[config.mk]
export PLATFORM = ihp-sg13g2
export DESIGN_NAME = uart_tx_stream
export DESIGN_NICKNAME = d
export VERILOG_FILES = /design/src/rtl/uart_tx_stream.sv
export SDC_FILE = /design/constraint.sdc
export NUM_CORES = 1
export LEC_CHECK = 0
export BUFFER_PORTS_ARGS = -buffer_cell sg13g2_buf_1
export CELL_PAD_IN_SITES_DETAIL_PLACEMENT = 1
export CELL_PAD_IN_SITES_GLOBAL_PLACEMENT = 2
export CORE_MARGIN = 22
export CORE_UTILIZATION = 45
export CTS_CLUSTER_DIAMETER = 200
export CTS_CLUSTER_SIZE = 8
export DETAILED_ROUTE_END_ITERATION = 7
export PLACE_DENSITY = 0.88
export SLEW_MARGIN = 25
export SYNTH_ARGS = -nofsm -noshare
export SYNTH_HDL_FRONTEND = slang
export SYNTH_SLANG_ARGS = --single-unit
[constraint.sdc]
create_clock -name clk -period 1.9 [get_ports clk]
set_clock_uncertainty 0.1 [all_clocks]
set_input_delay 0.38 -clock clk [delete_from_list [all_inputs] [get_ports clk]]
set_output_delay 0.38 -clock clk [all_outputs]
set_load 0.02 [all_outputs]
[src/rtl/uart_tx_stream.sv]
// uart_tx_stream
//   FIFO-buffered UART transmitter. Bytes pushed by on-chip producers are
//   queued in a circular buffer and serialised LSB first onto tx_out with
//   no idle gap between consecutive frames.
//
//   Optional feature macro: UART_TX_PARITY_EN
//     defined   -> parity_odd port exists, a parity bit follows the data bits
//     undefined -> frame is start + data + stop only
//
//   Parameters
//     DEPTH      FIFO entries (power of two, 2..256)
//     DATA_BITS  data bits per frame (5..8)
//     STOP_BITS  stop bits per frame (1 or 2)
//
//   Ports
//     clk         system clock
//     reset_n     asynchronous active-low reset
//     baud_div    clock cycles per bit (0 and 1 behave as 2), sampled per frame
//     wr_en       push wr_data this cycle
//     wr_data     byte to queue, bits above DATA_BITS-1 ignored
//     parity_odd  1 = odd parity, 0 = even (UART_TX_PARITY_EN only)
//     full        FIFO holds DEPTH entries
//     empty       FIFO holds no entries
//     level       FIFO occupancy
//     overflow    one-cycle pulse when a write was dropped
//     tx_out      serial line, idle high
//     tx_busy     frame in progress
//     tx_done     one-cycle pulse in the last cycle of the final stop bit
module uart_tx_stream #(
    parameter int DEPTH     = 16,
    parameter int DATA_BITS = 8,
    parameter int STOP_BITS = 1
) (
    input  logic                    clk,
    input  logic                    reset_n,
    input  logic [15:0]             baud_div,
    input  logic                    wr_en,
    input  logic [7:0]              wr_data,
`ifdef UART_TX_PARITY_EN
    input  logic                    parity_odd,
`endif
    output logic                    full,
    output logic                    empty,
    output logic [$clog2(DEPTH):0]  level,
    output logic                    overflow,
    output logic                    tx_out,
    output logic                    tx_busy,
    output logic                    tx_done
);

    localparam int AW = $clog2(DEPTH);
    localparam logic [2:0] LAST_DATA = 3'(DATA_BITS - 1);
    localparam logic [2:0] LAST_STOP = 3'(STOP_BITS - 1);
`ifdef UART_TX_PARITY_EN
    localparam bit PAR_EN = 1'b1;
`else
    localparam bit PAR_EN = 1'b0;
`endif

    typedef enum logic [2:0] {
        S_IDLE,
        S_START,
        S_DATA,
        S_PARITY,
        S_STOP
    } state_t;

    // Divider values below 2 cannot give a meaningful bit period.
    function automatic logic [15:0] sat_div(input logic [15:0] d);
        return (d < 16'd2) ? 16'd2 : d;
    endfunction

    logic [DATA_BITS-1:0] mem [DEPTH];
    logic [AW:0]          wr_ptr;
    logic [AW:0]          rd_ptr;
    logic [DATA_BITS-1:0] head;
    logic                 wr_accept;
    logic                 pop;

    state_t               state;
    state_t               state_nxt;
    logic [15:0]          timer;
    logic [15:0]          div_lat;
    logic [2:0]           bit_cnt;
    logic [DATA_BITS-1:0] shift;
    logic                 bit_end;
    logic                 line_d;
    logic                 busy_d;
    logic                 done_d;
`ifdef UART_TX_PARITY_EN
    logic                 par_acc;
`endif

    logic                 unused_wr_data;
    assign unused_wr_data = ^wr_data;

    // ---------------- FIFO ----------------
    // full is taken from the pointers before this cycle's pop, so a write
    // that arrives while full is dropped even if a pop happens alongside it.
    assign empty     = (wr_ptr == rd_ptr);
    assign full      = (wr_ptr[AW] != rd_ptr[AW]) &&
                       (wr_ptr[AW-1:0] == rd_ptr[AW-1:0]);
    assign level     = wr_ptr - rd_ptr;
    assign wr_accept = wr_en & ~full;
    assign head      = mem[rd_ptr[AW-1:0]];

    always_ff @(posedge clk) begin
        if (wr_accept) begin
            mem[wr_ptr[AW-1:0]] <= wr_data[DATA_BITS-1:0];
        end
    end

    always_ff @(posedge clk or negedge reset_n) begin
        if (!reset_n) begin
            wr_ptr   <= '0;
            rd_ptr   <= '0;
            overflow <= 1'b0;
        end else begin
            if (wr_accept) begin
                wr_ptr <= wr_ptr + 1'b1;
            end
            if (pop) begin
                rd_ptr <= rd_ptr + 1'b1;
            end
            overflow <= wr_en & full;
        end
    end

    // ---------------- FSM: state register ----------------
    always_ff @(posedge clk or negedge reset_n) begin
        if (!reset_n) begin
            state <= S_IDLE;
        end else begin
            state <= state_nxt;
        end
    end

    assign bit_end = (timer == 16'd0);

    // ---------------- FSM: next state ----------------
    always_comb begin
        state_nxt = state;
        pop       = 1'b0;
        case (state)
            S_IDLE: begin
                if (!empty) begin
                    pop       = 1'b1;
                    state_nxt = S_START;
                end
            end
            S_START: begin
                if (bit_end) begin
                    state_nxt = S_DATA;
                end
            end
            S_DATA: begin
                if (bit_end && bit_cnt == LAST_DATA) begin
                    state_nxt = PAR_EN ? S_PARITY : S_STOP;
                end
            end
            S_PARITY: begin
                if (bit_end) begin
                    state_nxt = S_STOP;
                end
            end
            S_STOP: begin
                if (bit_end && bit_cnt == LAST_STOP) begin
                    // Chain straight into the next frame when data is waiting.
                    if (!empty) begin
                        pop       = 1'b1;
                        state_nxt = S_START;
                    end else begin
                        state_nxt = S_IDLE;
                    end
                end
            end
            default: state_nxt = S_IDLE;
        endcase
    end

    // ---------------- FSM: outputs ----------------
    always_comb begin
        line_d = 1'b1;
        busy_d = (state != S_IDLE);
        done_d = 1'b0;
        case (state)
            S_START:  line_d = 1'b0;
            S_DATA:   line_d = shift[0];
`ifdef UART_TX_PARITY_EN
            S_PARITY: line_d = par_acc ^ parity_odd;
`else
            S_PARITY: line_d = 1'b1;
`endif
            S_STOP:   done_d = bit_end && (bit_cnt == LAST_STOP);
            default:  line_d = 1'b1;
        endcase
    end

    // ---------------- bit timer / bit counter ----------------
    always_ff @(posedge clk or negedge reset_n) begin
        if (!reset_n) begin
            timer   <= '0;
            bit_cnt <= '0;
        end else if (pop) begin
            timer   <= sat_div(baud_div) - 16'd1;
            bit_cnt <= '0;
        end else if (state != S_IDLE) begin
            if (bit_end) begin
                timer   <= div_lat - 16'd1;
                bit_cnt <= (state_nxt != state) ? 3'd0 : bit_cnt + 3'd1;
            end else begin
                timer <= timer - 16'd1;
            end
        end
    end

    // ---------------- frame data (no reset needed) ----------------
    always_ff @(posedge clk) begin
        if (pop) begin
            shift   <= head;
            div_lat <= sat_div(baud_div);
`ifdef UART_TX_PARITY_EN
            par_acc <= ^head;
`endif
        end else if (state == S_DATA && bit_end) begin
            shift <= shift >> 1;
        end
    end

    // ---------------- registered line outputs ----------------
    // One cycle behind the FSM so tx_out is glitch-free; tx_busy and tx_done
    // share the same delay so they line up with the bits on the wire.
    always_ff @(posedge clk or negedge reset_n) begin
        if (!reset_n) begin
            tx_out  <= 1'b1;
            tx_busy <= 1'b0;
            tx_done <= 1'b0;
        end else begin
            tx_out  <= line_d;
            tx_busy <= busy_d;
            tx_done <= done_d;
        end
    end

endmodule

==> results of run 1 <==
kinds of logic after synthesis:
kind of cell / synth area share
AO/OA/AOI/OAI: 0.0467
XOR/XNOR: 0.0225
other: 0.000416
flip-flops: 0.528
buffers and inverters: 0.0444
AND/OR/NAND/NOR: 0.101
multiplexers: 0.257
cell type report:
type,instances,area share
sequential,188,0.439
multi-input combinational,505,0.357
clock buffer,49,0.0715
inverter,21,0.00544
tie,152,0.0525
timing repair buffer,183,0.0739
clock inverter,4,0.00104
flip-flops by register name (all words and copies together) (netlist names):
signal    flops
rd_ptr        5
div_lat      16
tx_out        1
state         3
bit_cnt       3
wr_ptr        5
timer        16
shift         8
overflow      1
tx_busy       1
tx_done       1
mem         128
placed cells by master, fill, tap and decap left out, types with 5 or more instances in the layout:
master / netlist / layout
dfrbpq_1: 188 / 180
mux2_1: 161 / 160
tiehi: 1 / 152
buf_1: 52 / 137
buf_8: 2 / 42
nand2_1: 42 / 41
o21ai_1: 40 / 40
mux4_1: 40 / 40
nor2_1: 35 / 35
buf_2: 21 / 35
inv_1: 21 / 25
xnor2_1: 21 / 21
a21oi_1: 21 / 19
nand3_1: 17 / 17
buf_16: 1 / 16
nand2b_1: 16 / 15
nor3_1: 11 / 11
nor2b_1: 13 / 11
and2_1: 10 / 10
nor4_1: 11 / 10
nand4_1: 9 / 9
a21o_1: 10 / 9
dfrbpq_2: 0 / 8
or2_1: 7 / 7
a22oi_1: 7 / 7
xor2_1: 6 / 6
or3_1: 6 / 6
nand3b_1: 6 / 6
nor4_2: 4 / 5
metrics by stage:
step | TNS [ns] | cells
3_5_place_dp | -0.0674 | 1022
3_3_place_gp | 0 | 1022
5_1_grt | -1.18 | 1102
4_1_cts | -0.0175 | 1077
6_report | 0 | 1102
2_1_floorplan | 0 | 942
power by group:
part           internal (uW)  switching, uW
Combinational           2850           2050
Clock                   2500           1260
Sequential              7900            735
timing repair:
| action | in CTS | in global routing |
|---|---|---|
| setup buffers | 2 | 25 |
| pin swaps | 2 | 20 |
| resized for setup | 13 | 34 |
| hold buffers | 0 | 0 |
| setup endpoints to repair | 7 | 88 |
per-layer routing:
| layer | wire length (um) | vias to the layer above | global-route usage |
|---|---|---|---|
| Metal1 | - | 3482 | - |
| Metal2 | 19400 | 3083 | 0.205 |
| Metal3 | 13400 | 75 | 0.110 |
| Metal4 | 611 | 0 | 0 |
| Metal5 | 0 | - | 0 |
worst min-delay path by stage:
stage,startpoint,cells past startpoint,endpoint,slack [ns]
2_1_floorplan,rd_ptr[4]$_DFFE_PN0P_,1,rd_ptr[4]$_DFFE_PN0P_,0.17
3_3_place_gp,rd_ptr[4]$_DFFE_PN0P_,1,rd_ptr[4]$_DFFE_PN0P_,0.18
3_5_place_dp,rd_ptr[4]$_DFFE_PN0P_,1,rd_ptr[4]$_DFFE_PN0P_,0.18
4_1_cts,wr_en,2,overflow$_DFF_PN0_,0.05
5_1_grt,wr_data[4],2,mem[1][4]$_DFFE_PP_,0.05
6_report,wr_en,2,overflow$_DFF_PN0_,0.08
==> out/results.ini, run 1 <==
[status]
status = finished with violations
violations = fanout limit

[die]
io_pins = 38
num_rows = 51
die-area_sq_mm = 0.0581
initial_core_util = 0.460
die_w_um = 241
coreArea_sq_mm = 0.0379
die_h_um = 241
taps = 0

[clock_network]
clockBufferDepth = 3
clkSinkCount = 188
clk_pin_slew_ns = 0.03
cts-root-buf = buf_8
tritoncts = done
clk_latency_ns = 0.38
cts_buffers = 49
cts_max_level = 5

[grt]
grt_max_degree = 17
grt.total_usage = 0.0761
grt_pass1_wl_mm = 51.7
antenna_found_initial = 0
grt_pass1_vias = 7267
grt-ovfl-total = 0

[sta]
tightest_slew_ns = 0.376
whs_ns = 0.0802
rsz0062_at_grt = yes
slew_headroom = 0.850
layout_setup_ws_ns = 0.0315
clock.fmax_mhz = 535
drv_fanout = 1
post-route-period-util = 0.983
drv_slew = 0
setup_violations = 0
hold_viol_final = 0
fin_crit_ns = 1.87

[logic_synthesis]
avgSynthCellArea_sq_um = 22.1
yosys_register_bits = 188
synth_ff_type = dfrbpq_1
netlist.area_leader.share = 0.528
syn-cell-area_sq_mm = 0.0175
synth_top_area_cell = dfrbpq_1
netlist_top_cells_count = dfrbpq_1, mux2_1, buf_1, nand2_1
synth.most_common_cell = dfrbpq_1
synth_cells = 791
seq_area_frac_synth = 0.528
yosysWarnings = 1
ys_top_cells_by_area = dfrbpq_1, mux2_1, mux4_1, buf_1, o21ai_1
yosysUniqueCellTypes = 35

[worst_setup_path]
start_kind = register
critPathCapture = timer[4]$_DFFE_PN0P_
critical_path.startpoint = timer[3]$_DFFE_PN0P_
cp_max_fo = 4
path_class = register to register
crit_path_max_incr_delay_ns = 0.25
r2r_end = timer[4]$_DFFE_PN0P_
path_cells = or4_1 -> nor4_2 -> nand3_1 -> buf_2 -> a21oi_2 -> mux2_2 -> buf_1 -> xor2_1 -> a22oi_1 -> nand2_1
crit_arrival_ns = 2.02
cp-end-kind = register
crit_slowest_cell = or4_1
critical_path_depth = 10
cp.required_ns = 2.05
cpLargestDelayFamily = simple AND/OR/NAND/NOR gates
crit_buf_inv = 2
r2r-start = timer[3]$_DFFE_PN0P_
r2r_cells = 10
worst-r2r-setup-slack_ns = 0.03

[final_layout]
design_area_sq_mm = 0.0210
post-route-util = 0.554
drive_gt1_frac = 0.110
final_nets = 1127
seq_area_sq_mm = 0.00922
fillers = 2312
multi_input_area_sq_mm = 0.00750
area_growth_pct = 20.5
diodes = 0

[placed_design]
dpl_cell_area_sq_mm = 0.0191
pre_cts_slack_ns = -0.0445
routabilityCongestion = 0.474
dp_hpwl_mm = 24.4
port_buffers = 37

[route]
drt-total-wl_mm = 33.4
num_vias = 6640
routedWlPerCell_um = 30.3
viasPerCell = 6.03
antenna_left = 0
drt_iter0_drc = 249
remaining_drc_errors = 0
drt-pass1-iter-count = 4

[power]
power_uw = 17300
powerDensity_mw_per_mm2 = 823
vdd_drop_max_mv = 12.1
leakage_uw = 1.10

[worst_hold_path]
hold_path_class = input pin to register

[flow_run]
max-cap-violations = 0

No activity file was read; power rests on OpenSTA's default activity.
==> run 2, diff against run 1 <==
--- a/config.mk
+++ b/config.mk
@@ -9,11 +9,11 @@
 export CELL_PAD_IN_SITES_DETAIL_PLACEMENT = 1
 export CELL_PAD_IN_SITES_GLOBAL_PLACEMENT = 2
 export CORE_MARGIN = 22
-export CORE_UTILIZATION = 45
+export CORE_UTILIZATION = 47
 export CTS_CLUSTER_DIAMETER = 200
 export CTS_CLUSTER_SIZE = 8
 export DETAILED_ROUTE_END_ITERATION = 7
-export PLACE_DENSITY = 0.88
+export PLACE_DENSITY = 0.91
 export SLEW_MARGIN = 25
 export SYNTH_ARGS = -nofsm -noshare
 export SYNTH_HDL_FRONTEND = slang
==> constraint.sdc (replaced) <==
create_clock -name clk -period 2.26 [get_ports clk]
set_clock_uncertainty 0.1 [all_clocks]
set_input_delay 0.452 -clock clk [delete_from_list [all_inputs] [get_ports clk]]
set_output_delay 0.452 -clock clk [all_outputs]
set_load 0.02 [all_outputs]
==> run 2 against run 1 <==
Against the previous run: the flow still finishes with violations (fanout limit); total power fell by 18%; critical path type is now register to output pin; die area is 3.5% lower; highest routed layer unchanged; non-clock buffer count fell by 68; via count is 4.8% lower; count of clock-buffer cells in the layout unchanged; combinational power decreased by 24%; worst setup slack improved by 0.13 ns; design area decreased by 3.5%.
==> out/results.ini, run 2 (synthesis results as in run 1) <==
[status]
status = finished with violations
violations = fanout limit

[die]
die_w_um = 237
coreArea_sq_mm = 0.0364
taps = 0
io_pins = 38
num_rows = 50
initial_core_util = 0.480
die-area_sq_mm = 0.0560
die_h_um = 237

[sta]
rsz0062_at_grt = no
whs_ns = 0.179
setup_violations = 0
drv_slew = 0
tns_ns = 0
drv_fanout = 1
tightest_slew_ns = 0.577
layout_setup_ws_ns = 0.164
slew_headroom = 0.770
clock.fmax_mhz = 477
fin_crit_ns = 2.10
hold_viol_final = 0
post-route-period-util = 0.927

[flow_run]
max-cap-violations = 0

[clock_network]
clkSinkCount = 188
clk_latency_ns = 0.37
tritoncts = done
clockBufferDepth = 3
cts_buffers = 49
hold_buffers = 0
clk_pin_slew_ns = 0.03
cts-root-buf = buf_8
cts_max_level = 5

[route]
drt-pass1-iter-count = 4
metal4_length_um = 229
drt_iter0_drc = 221
metal3_length_mm = 12.6
routedWlPerCell_um = 29.8
num_vias = 6318
wl_metal2_mm = 17.9
viasPerCell = 6.11
remaining_drc_errors = 0
antenna_left = 0
drt-total-wl_mm = 30.8

[worst_setup_path]
crit_arrival_ns = 1.54
path_cells = nor2b_1 -> a21oi_1 -> a21oi_1 -> nor2b_1 -> o21ai_1 -> xnor2_1 -> buf_1
crit_slowest_cell = dfrbpq_1
cp-end-kind = output pin
crit_path_max_incr_delay_ns = 0.24
cp.required_ns = 1.71
cp_max_fo = 6
critical_path.startpoint = rd_ptr[0]$_DFFE_PN0P_
path_class = register to output pin
r2r-start = timer[11]$_DFFE_PN0P_
start_kind = register

[final_layout]
design_area_sq_mm = 0.0203
post-route-util = 0.558
largest_reg_flops = 128
fillers = 2202
area_growth_pct = 16.2
final_nets = 1059
multi_input_area_sq_mm = 0.00746
final_common_cell = dfrbpq_1
seq_area_sq_mm = 0.00921
mostFrequentLayoutCells = dfrbpq_1, mux2_1, tiehi
diodes = 0
drive_gt1_frac = 0.0648

[placed_design]
dp_hpwl_mm = 22.9
dpl_cell_area_sq_mm = 0.0187
routabilityCongestion = 0.465
pre_cts_slack_ns = 0.130
port_buffers = 37

[grt]
grt_pass1_vias = 7007
grt.total_usage = 0.0748
grt-ovfl-total = 0
grt_max_degree = 17
grt_pass1_wl_mm = 48.4
antenna_found_initial = 0

[power]
power_frac_clock = 0.222
combPwrFrac = 0.263
vdd_drop_max_mv = 9.18
p_int_uw = 10900
p_sw_frac = 0.229
leakage_uw = 1.05
pwr-share-seq = 0.515
powerDensity_mw_per_mm2 = 698
switchingPower_uw = 3240

[worst_hold_path]
min_from = wr_en
hold_path_class = input pin to register

run 2: power by group through the flow:
stage          registers [uW]  logic [uW]  clock network (uW)
6_report                 7290        3730                3150
4_1_cts                  7300        3770                3180
2_1_floorplan            7030        3120                   0
5_1_grt                  7430        4070                3300
3_3_place_gp             7280        3650                   0
3_5_place_dp             7330        3710                   0
run 2: path summary, 6_finish.rpt:
path	endpoint	slack, ns	cells past startpoint
min in group asynchronous	timer[5]$_DFFE_PN0P_	0.40	1
max in group asynchronous	wr_ptr[0]$_DFFE_PN0P_	1.18	3
hold / removal	overflow$_DFF_PN0_	0.18	2
hold reg to reg	shift[7]$_SDFFCE_PN0P_	0.19	2
setup reg to reg	timer[7]$_DFFE_PN0P_	0.21	10
setup / recovery	level[4]	0.16	7
run 2: metal layers:
layer   global-route usage  part of all wire  vias up
Metal1                   -                 -     3331
Metal2               0.196              0.58     2953
Metal3               0.113              0.41       34
Metal4                   0            0.0074        0
Metal5                   0                 0        -
run 2: cell type report:
type	instances	share of cell area
flip-flops and latches	188	0.454
multi-input cells	505	0.368
clock buffers	49	0.0742
tie cells	152	0.0544
repair buffers	115	0.0427
inverters	21	0.00564
clock inverters	4	0.00107
run 2: what timing repair did:
action	CTS	global route
setup buffers	0	2
setup endpoints to repair	0	2
endpoints found under the hold margin	0	0
resized for setup	0	1
run 2: metrics by stage:
step	power, uW	std cells
2_1_floorplan	10200	942
3_3_place_gp	10900	979
3_5_place_dp	11000	979
4_1_cts	14200	1032
5_1_grt	14800	1034
6_report	14200	1034
run 2: critical path, delay by kind of cell (launching register included):
family / cells / cell delay (ns)
AND/OR/NAND/NOR: 2 / 0.32
buffers and inverters: 1 / 0.13
flip-flops: 1 / 0.24
XOR/XNOR: 1 / 0.10
AO/OA/AOI/OAI: 3 / 0.39
